### src/rtl/hammer_judge.sv
// hammer_judge -- referee for a ten-hole whack-a-mole game.
//
// Watches the hammer switches, the mole-visible levels and the mole-escape
// levels. It decides hits, empty swings and fouls, and keeps a two-digit BCD
// score and a small life counter. It also runs the IDLE/PLAY/OVER game
// sequence.
//
// Parameters
//    LIVES_INIT  lives loaded at reset and at every game start (1..7)
//
// Ports
//    clk         system clock; all state changes on its rising edge
//    rst_n       asynchronous active-low reset
//    sw          raw hammer switches, one per hole, asynchronous to clk
//    mole_up     per-hole "mole visible" levels (clk domain)
//    mole_fail   per-hole escape levels (clk domain)
//    start       game start / restart request (clk domain)
//    hit_ack     one-cycle per-hole pulse back to the hole FSM on a hit
//    score_bcd   score as two BCD digits, [7:4] tens, [3:0] units
//    lives       remaining lives
//    game_state  00 IDLE, 01 PLAY, 10 OVER
//    foul        one-cycle pulse when several hammers swing together
module hammer_judge #(
   parameter int LIVES_INIT = 5
) (
   input  logic       clk,
   input  logic       rst_n,
   input  logic [9:0] sw,
   input  logic [9:0] mole_up,
   input  logic [9:0] mole_fail,
   input  logic       start,
   output logic [9:0] hit_ack,
   output logic [7:0] score_bcd,
   output logic [2:0] lives,
   output logic [1:0] game_state,
   output logic       foul
);

   typedef enum logic [1:0] {
      IDLE = 2'b00,
      PLAY = 2'b01,
      OVER = 2'b10
   } state_t;

   localparam logic [2:0] LIVES_RESET = 3'(LIVES_INIT);

   state_t     state;

   logic [9:0] sw_meta;
   logic [9:0] sw_sync;
   logic [9:0] sw_sync_d;
   logic [9:0] fail_d;
   logic       start_d;

   logic [9:0] sw_rise;
   logic [9:0] fail_rise;
   logic       start_rise;

   logic       one_swing;
   logic       multi_swing;
   logic       hit;
   logic       life_loss;

   // Two-flop synchronizer for the raw switches, followed by a delayed copy
   // of the synchronized level for edge detection. The mole and start inputs
   // are already in the clk domain, so they only need the one-cycle delayed
   // copy for their own edge detectors.
   always_ff @(posedge clk or negedge rst_n) begin
      if (!rst_n) begin
         sw_meta   <= '0;
         sw_sync   <= '0;
         sw_sync_d <= '0;
         fail_d    <= '0;
         start_d   <= 1'b0;
      end else begin
         sw_meta   <= sw;
         sw_sync   <= sw_meta;
         sw_sync_d <= sw_sync;
         fail_d    <= mole_fail;
         start_d   <= start;
      end
   end

   assign sw_rise    = sw_sync & ~sw_sync_d;
   assign fail_rise  = mole_fail & ~fail_d;
   assign start_rise = start & ~start_d;

   // Swing classification. Clearing the lowest set bit leaves zero only when
   // exactly one bit was set, which avoids a full population count.
   assign one_swing   = (sw_rise != '0) && ((sw_rise & (sw_rise - 10'd1)) == '0);
   assign multi_swing = (sw_rise != '0) && !one_swing;
   assign hit         = one_swing && (|(sw_rise & mole_up));

   // An empty swing, a foul and any escape all cost the same single life.
   // They are OR-ed so several in one cycle still cost only one.
   assign life_loss   = (one_swing && !hit) || multi_swing || (|fail_rise);

   // BCD increment that stops at 99 instead of rolling over.
   function automatic logic [7:0] bcd_inc(input logic [7:0] value);
      logic [7:0] result;
      if (value == 8'h99) begin
         result = value;
      end else if (value[3:0] == 4'd9) begin
         result = {value[7:4] + 4'd1, 4'd0};
      end else begin
         result = {value[7:4], value[3:0] + 4'd1};
      end
      return result;
   endfunction

   // Game sequencer with registered outputs. The pulses default to zero
   // every cycle, so hit_ack and foul can last only one clock. In PLAY, a
   // cycle that begins with lives already at zero is spent moving to OVER.
   // Swings in that cycle are not judged.
   always_ff @(posedge clk or negedge rst_n) begin
      if (!rst_n) begin
         state     <= IDLE;
         score_bcd <= 8'h00;
         lives     <= LIVES_RESET;
         hit_ack   <= '0;
         foul      <= 1'b0;
      end else begin
         hit_ack <= '0;
         foul    <= 1'b0;
         case (state)
            IDLE: begin
               if (start_rise) begin
                  state     <= PLAY;
                  score_bcd <= 8'h00;
                  lives     <= LIVES_RESET;
               end
            end
            PLAY: begin
               if (lives == 3'd0) begin
                  state <= OVER;
               end else begin
                  if (hit) begin
                     hit_ack   <= sw_rise;
                     score_bcd <= bcd_inc(score_bcd);
                  end
                  foul <= multi_swing;
                  if (life_loss) begin
                     lives <= lives - 3'd1;
                  end
               end
            end
            OVER: begin
               if (start_rise) begin
                  state <= IDLE;
               end
            end
            default: begin
               state <= IDLE;
            end
         endcase
      end
   end

   assign game_state = state;

endmodule

### config.mk
export PLATFORM = ihp-sg13g2
export DESIGN_NAME = hammer_judge
export DESIGN_NICKNAME = d
export VERILOG_FILES = /design/src/rtl/hammer_judge.sv
export SDC_FILE = /design/constraint.sdc
export NUM_CORES = 1
export LEC_CHECK = 0
export CAP_MARGIN = 30
export CORE_MARGIN = 22
export CORE_UTILIZATION = 40
export CTS_CLUSTER_SIZE = 7
export DETAILED_ROUTE_END_ITERATION = 6
export DONT_BUFFER_PORTS = 1
export GPL_ROUTABILITY_DRIVEN = 1
export PLACE_DENSITY_LB_ADDON = 0.12
export SYNTH_ARGS = -nofsm -noshare
export SYNTH_HDL_FRONTEND = slang
export SYNTH_SLANG_ARGS = --single-unit
### constraint.sdc
create_clock -name clk -period 3.42 [get_ports clk]
set_clock_uncertainty 0.15 [all_clocks]
set_input_delay 0.342 -clock clk [delete_from_list [all_inputs] [get_ports clk]]
set_output_delay 0.342 -clock clk [all_outputs]
set_load 0.01 [all_outputs]
After elaboration in Yosys (flattened, before gate mapping). Cells that the tools add are included.

Bits in registers: 65. Input port bits: 33. Output and inout bits: 24. Word-level logic and storage cells: 73.

Add/subtract/negate cells: 4. Equality and inequality tests: 12. Muxes and demuxes: 19. Bitwise logic cells: 8. Reductions and logical operators: 19.

Operators by type and width (count): $and A10 B10 Y10 (4); $mux W8 (5); $mux W10 (3); $not A10 Y10 (2); $reduce_or A10 Y1 (2); $ne A2 B2 Y1 const B (8); $pmux W8 S2 (1); $logic_not A10 Y1 (1); $reduce_bool A10 Y1 (1); $sub A10 B1 Y10 const B (1); $mux W3 (3); $add A4 B1 Y4 const B (2); $eq A8 B8 Y1 const B (1); $mux W2 (3); $pmux W2 S3 (1); $pmux W3 S2 (1); $reduce_and A6 Y1 (1); $reduce_and A5 Y1 (1); $eq A4 B4 Y1 const B (1); $logic_and A1 B1 Y1 (4); $reduce_and A4 Y1 (1); $logic_not A3 Y1 (1); $reduce_and A3 Y1 (1); $sub A3 B1 Y3 const B (1); other kinds (9) (12).

Logic depth before layout (Yosys ltp). Gate-level depths: netlist of the first run.

Word-level depth: 14. Depth in mapped cells: 8. Gate-level depth less buffers: 7.

Least setup slack after synthesis of the first run. No wires, ideal clock.

Path type: register to register. From: register sw_sync[1]. To: register score_bcd[4]. Setup time: 122 ps. Arrival: 1336 ps. Data required time: 3148 ps. Path slack: 1812 ps. Cell stages (with the launch flop): 8. Path buffers: 0. Period minus slack after synthesis: 1608 ps. Cells stage by stage: dfrbpq_1 nor2b_2 nor4_2 nand3_1 a221oi_1 nand3_1 nor4_2 mux2_1.

Cells in the longest elaborated chain, start to end: 8. Elaborated cells between the ends (all ways): 11. Those cells by class: 1 x add/sub; 1 x eq/ne; 3 x bitwise; 6 x reduce/logical.

RTL lines: from (decl) (line 50) `logic [9:0] sw_sync;`; from (signal assigned) (line 77) `sw_sync <= sw_meta;`; $and A10 B10 Y10 (*) (line 84) `assign sw_rise = sw_sync & ~sw_sync_d;`; $sub A10 B1 Y10 (line 90) `assign one_swing = (sw_rise != '0) && ((sw_rise & (sw_rise - 10'd1)) == '0);`; $and A10 B10 Y10 (line 90); $logic_not A10 Y1 (line 90); $logic_and A1 B1 Y1 (line 90); $logic_and A1 B1 Y1 (*) (line 92) `assign hit = one_swing && (|(sw_rise & mole_up));`; $ne A2 B2 Y1 (no line) (*); $reduce_and A6 Y1 (no line) (*); to (signal assigned) (line 139) `score_bcd <= bcd_inc(score_bcd);`; to (decl) (line 33) `output logic [7:0] score_bcd,`.

Mark *: on every way between the ends. The rest lies on a longest branch, timed or not. A chain may end at the register's enable or synchronous reset.

Worst setup path after layout of the first run.
From: register sw_sync[2]. To: register score_bcd[4].

The elaborated chain is that of the path after synthesis.

==> results of run 1 <==
-- routing by layer --
layer,wire (µm),global-route usage (%),vias to the layer above
Metal2,4297,12.13,793
Metal4,29,0,0
Metal3,4024,8.853,8
Metal5,0,0,-
Metal1,-,-,940
-- through the flow --
step	util, %	total power [mW]	setup WS, ns	hold WS [ns]
final	49.33	1.956	1.525	0.04252
after global routing	49.33	2.044	1.396	0.04550
after CTS	48.83	1.978	1.553	0.04336
after detailed placement	40.97	1.353	1.562	0.03422
after global placement	40.97	1.352	1.614	0.03400
after floorplan	-	1.296	1.812	0.03358
-- cells by family (layout without fill, tap and decap cells) --
kind of cell | count (synthesis) | after routing | share of synthesized area, %
AO/OA/AOI/OAI | 29 | 29 | 6.166
buffers and inverters | 13 | 80 | 1.552
flip-flops | 65 | 65 | 68.11
multiplexers | 2 | 2 | 0.7761
AND/OR/NAND/NOR | 111 | 111 | 23.40
-- where the power goes --
group,switching [mW],internal (mW)
Combinational,0.123,0.0919
Clock,0.221,0.365
Sequential,0.0472,1.11
-- Yosys cell counts (all sizes together) --
master / count / area, µm²
inv: 12 / 65.32
dfrbpq: 65 / 3184
nor3: 6 / 54.43
nor4: 7 / 97.98
nand4: 4 / 43.55
and3: 7 / 88.91
nor2b: 17 / 168.7
nand3b: 9 / 114.3
nand2b: 13 / 117.9
and2: 4 / 36.29
or2: 2 / 18.14
and4: 2 / 29.03
buf: 1 / 7.258
or4: 3 / 43.55
a221oi: 1 / 14.52
nand3: 7 / 63.50
a21o: 3 / 38.10
nor2: 16 / 116.1
mux2: 2 / 36.29
a22oi: 5 / 54.24
o21ai: 14 / 127.0
a21oi: 6 / 54.43
nand2: 14 / 101.6
-- layout make-up --
cell class,count,area [µm²]
clock buffers,17,391.9
clock inverters,15,81.65
fillers,645,5792
inverters,12,65.32
multi-input cells,142,1419
flip-flops and latches,65,3184
repair buffers,36,497.1
-- sequential cells by signal, summed over array words and instances, names as in the netlist --
register	count
score_bcd	8
hit_ack	10
foul	1
fail_d	10
start_d	1
sw_sync	10
lives	3
sw_meta	10
sw_sync_d	10
game_state	2
-- worst paths after layout --
path,from,end,slack [ns]
worst max-delay path,sw_sync[2]$_DFF_PN0_,score_bcd[4]$_DFFE_PN0P_,1.52
worst min-delay path,sw_meta[4]$_DFF_PN0_,sw_sync[4]$_DFF_PN0_,0.04
worst max register to register,sw_sync[2]$_DFF_PN0_,score_bcd[4]$_DFFE_PN0P_,1.52
worst min register to register,sw_meta[4]$_DFF_PN0_,sw_sync[4]$_DFF_PN0_,0.04
max in group asynchronous,rst_n,fail_d[6]$_DFF_PN0_,2.33
min in group asynchronous,rst_n,sw_sync_d[0]$_DFF_PN0_,0.44
-- repair_timing --
action | in CTS | in global routing
setup endpoints to repair | 0 | 0
hold buffers | 26 | 0
endpoints found under the hold margin | 43 | 0
==> impl_metrics.toml, run 1 <==
[floorplanning]
fp.dieW_um = 152.1
rows = 28
taps = 0
die_h_um = 152.1
ios = 57
core_um2 = 11430
initial_core_util_pct = 40.90
dieArea_um2 = 23140

[clocking]
cts_tree = "built"
root_buffer = "buf_4"
htree_levels = 4
cts.sinks = 65
cts_inserted_buffers = 17
insertion_delay_ns = 0.33
ctsResizeCount = 0
postCtsSetupBuffers = 0
clk_pin_slew_ns = 0.03
clk_path_buf_depth = 2

[pwr]
max-vdd-ir-drop_v = 0.006960
powerDensity_nw_per_um2 = 346.8
p_leak_nw = 397.6

[finish]
final_cell_count_no_fill = 287
final_cell_mix = "dfrbpq_1 (65), inv_1 (27), dlygate4sd3_1 (26)"
nets = 307
n_antenna_cell = 0
final_common_cell = "dfrbpq_1"
final_layout_size_suffix_gt1_share_pct = 8.014
final_cell_area_um2 = 5639
syn2layout_area_growth_pct = 20.61

[run_status]
status = "finished with violations"
violations = "max-fanout violations"

[timing]
fin_crit_ns = 1.895
tightest_slew_ns = 0.3684
setup_viol = 0
drv_fanout = 1
tns_ns = 0
fmaxAchievable_ghz = 0.5277
final_hold_viol_count = 0
slew-limit-headroom_pct = 85.31
period_share_pct = 55.41
slew_violations = 0
rsz0062_at_grt = "false"

[detailed_routing]
wl_per_cell_um = 29.10
drt_pass1_iterations = 4
ant_nets = 0
finalWirelength_um = 8351
via_per_inst = 6.066
route.detailed.drc = 0
drt-initial-drc-count = 89
vias = 1741

[place]
dp_hpwl_um = 5573
io_buffers = 0
placed_area_um2 = 4683
placedCellCount = 221
gp_congestion = 0.5082

[logic_synthesis]
syn_nets = 253
syn_avg_cell_area_um2 = 21.25
synth_area_um2 = 4676
syn_inst = 220
synth.distinct_cells = 25
ys_ff_latch = 65
ys_warn_count = 1
synth.yosys.seq_area_share_pct = 68.11

[worst_setup_path]
max_stage_delay_ns = 0.37
cp_cell_sequence = "nor2b_2 -> nor3_1 -> a22oi_1 -> a221oi_1 -> nand3_1 -> nor4_2 -> mux2_1"
cp_top_family = "simple AND/OR/NAND/NOR gates"
crit_slowest_cell = "nand3_1"
critPathRequiredTime_ns = 3.48
cp-start-kind = "register"
crit_buf_inv = 0
worst_setup_path_end_kind = "register"
crit_fanout = 7
crit_arrival_ns = 1.96
reg2regPathDepth = 7
crit_type = "reg2reg"
path_depth = 7

[worst_hold_path]
worstHoldPathCells = 0
hp-class = "reg2reg"

[grt]
grt_pass1_wl_um = 12790
track_usage_pct = 5.155
overflow = 0
grt_max_degree = 23
first_global_vias = 1904
antenna_found_initial = 0

[job]
drv_cap = 0
(Power assumes the default switching activity.)
==> inputs of run 2 (changes only) <==
--- a/config.mk
+++ b/config.mk
@@ -5,6 +5,7 @@
 export SDC_FILE = /design/constraint.sdc
 export NUM_CORES = 1
 export LEC_CHECK = 0
+export ABC_AREA = 1
 export CAP_MARGIN = 30
 export CORE_MARGIN = 22
 export CORE_UTILIZATION = 40
==> constraint.sdc (replaced) <==
create_clock -name clk -period 1.73 [get_ports clk]
set_clock_uncertainty 0.15 [all_clocks]
set_input_delay 0.173 -clock clk [delete_from_list [all_inputs] [get_ports clk]]
set_output_delay 0.173 -clock clk [all_outputs]
set_load 0.01 [all_outputs]
==> run 2 against run 1 <==
Net effect:
- the flow still finishes with violations (max-fanout violations)
- count of clock-buffer cells in the layout unchanged
- die area shrank 1.8%
- hold slack barely moved
- sequential share of layout area is 2.1 points higher
- synthesized cell count increased by 4.5%
- area after synthesis decreased by 2.5%
- register-to-register slack got worse by 1.3 ns
- fmax up 25%
- sequential cell count unchanged
- setup slack lost 1.3 ns
- total power rose by 95%
- non-clock buffer count fell by 11
==> impl_metrics.toml, run 2 <==
[timing]
tns_ns = 0
setup_viol = 0
final_hold_viol_count = 0
setup_slack_ns = 0.2138
slew_violations = 0
whs_ns = 0.04292
fin_crit_ns = 1.516
period_share_pct = 87.64
drv_fanout = 2
slew-limit-headroom_pct = 92.06
fmaxAchievable_ghz = 0.6596
rsz0062_at_grt = "false"
tightest_slew_ns = 0.1991

[grt]
antenna_found_initial = 0
track_usage_pct = 4.862
grt_pass1_wl_um = 11380
grt_max_degree = 66
overflow = 0
first_global_vias = 1715

[detailed_routing]
ant_nets = 0
route.detailed.drc = 0
wl_per_cell_um = 25.95
drt_pass1_iterations = 4
finalWirelength_um = 7421
via_per_inst = 5.615
drt-initial-drc-count = 77
vias = 1606

[floorplanning]
ios = 57
dieArea_um2 = 22720
rows = 28
core_um2 = 11280
fp.dieW_um = 150.7
die_h_um = 150.7
initial_core_util_pct = 40.41
taps = 0

[logic_synthesis]
synth_area_um2 = 4558
yosysMostFrequentCell = "dfrbpq_1"
syn_avg_cell_area_um2 = 19.82
ys_ff_latch = 65
synth.distinct_cells = 25
ys_dominant_reg_cell = "dfrbpq_1"
synth.yosys.seq_area_share_pct = 69.87
synth_area_leaders = "dfrbpq_1 (70%), nand2_1 (5.9%), nor2_1 (3.8%)"
syn_nets = 263
yosysTopAreaCell = "dfrbpq_1"
yosysTopAreaCellShare_pct = 69.87
syn_inst = 230
ys_warn_count = 1
yosys-top-cells-count = "dfrbpq_1 (65), nand2_1 (37), inv_1 (30)"

[finish]
final_common_cell = "dfrbpq_1"
fillers = 622
final_layout_size_suffix_gt1_share_pct = 11.89
nets = 306
final_cell_mix = "dfrbpq_1 (65), inv_1 (45), nand2_1 (37)"
syn2layout_area_growth_pct = 19.39
fin_util_pct = 48.25
n_antenna_cell = 0

[worst_setup_path]
crit_fanout = 8
crit_type = "reg2reg"
cp_cell_sequence = "inv_2 -> nand2_2 -> nand2_2 -> nor2_2 -> nor2_1 -> nor2_1 -> nand2_1 -> nor2_2 -> nand2_1 -> nor2b_2 -> and2_1 -> nand3_1 -> buf_1 -> nor2_1"
crit_top_cell = "nor2_1"
reg2regPathDepth = 14
crit_arrival_ns = 1.56
worst_setup_path_end_kind = "register"
cp-start-kind = "register"
critPathRequiredTime_ns = 1.78
max_stage_delay_ns = 0.18
crit_slowest_cell = "dfrbpq_1"

[job]
drv_cap = 0

[place]
pre_cts_slack_ns = 0.2112
dp_hpwl_um = 5008
io_buffers = 0
gp_congestion = 0.4968

[pwr]
powerDensity_nw_per_um2 = 702.6
p_leak_nw = 403.0
p_total_mw = 3.823
max-vdd-ir-drop_v = 0.008087

[clocking]
clk_pin_slew_ns = 0.03
root_buffer = "buf_4"
insertion_delay_ns = 0.33
cts.sinks = 65
cts_inserted_buffers = 17
clk_path_buf_depth = 2
htree_levels = 4
cts_tree = "built"

[run_status]
status = "finished with violations"
violations = "max-fanout violations"

[worst_hold_path]
worstHoldPathCells = 0
hp-class = "reg2reg"
run 2: repair_timing:
action / in CTS / in global routing
hold endpoints to repair: 88 / 65
resized for setup: 0 / 0
setup buffers: 0 / 0
hold buffers: 21 / 2
run 2: worst paths after layout:
kind | end | start | slack (ns)
max | hit_ack[1]$_DFF_PN0_ | sw_sync_d[0]$_DFF_PN0_ | 0.21
min | sw_sync[8]$_DFF_PN0_ | sw_meta[8]$_DFF_PN0_ | 0.04
max reg2reg | hit_ack[1]$_DFF_PN0_ | sw_sync_d[0]$_DFF_PN0_ | 0.21
min reg2reg | sw_sync[8]$_DFF_PN0_ | sw_meta[8]$_DFF_PN0_ | 0.04
max in group asynchronous | sw_sync_d[1]$_DFF_PN0_ | rst_n | 0.99
min in group asynchronous | score_bcd[5]$_DFFE_PN0P_ | rst_n | 0.38
run 2: cell type report:
cell class                 instances  area, µm²  share of cell area, %
sequential                        65       3184                  58.52
clock buffer                      17      391.9                  7.202
inverter                          32      177.8                  3.268
multi-input combinational        132       1187                  21.81
clock inverter                    15      81.65                  1.500
timing repair buffer              25      419.1                  7.703
run 2: worst max-delay path: cells and delay by family, from the launching register on:
kind / cells / cell delay, ns
DFF: 1 / 0.18
buffers and inverters: 2 / 0.19
and+or+nand+nor: 12 / 0.86
run 2: cell families (layout without fill, tap and decap cells):
group / after synthesis / in the layout / share of synthesized area [%]
buffers and inverters: 33 / 89 / 4.100
xor gates and xnor gates: 3 / 3 / 0.9554
AOI/OAI and AO/OA: 23 / 23 / 5.253
DFF: 65 / 65 / 69.87
and+or+nand+nor: 106 / 106 / 19.83
run 2: report_power, final:
group / internal (mW) / switching (mW)
Clock: 0.721 / 0.445
Combinational: 0.141 / 0.256
Sequential: 2.18 / 0.0809
run 2: per-stage QoR:
stage | cell area [µm²] | instances
2_1_floorplan | 4558 | 230
3_3_place_gp | 4563 | 231
3_5_place_dp | 4563 | 231
4_1_cts | 5380 | 284
5_1_grt | 5441 | 286
6_report | 5441 | 286
run 2: routing by layer:
metal / track usage [%] / wire length (µm)
Metal5: 0 / 0
Metal2: 12.15 / 3989
Metal4: 0 / 63
Metal3: 7.823 / 3368
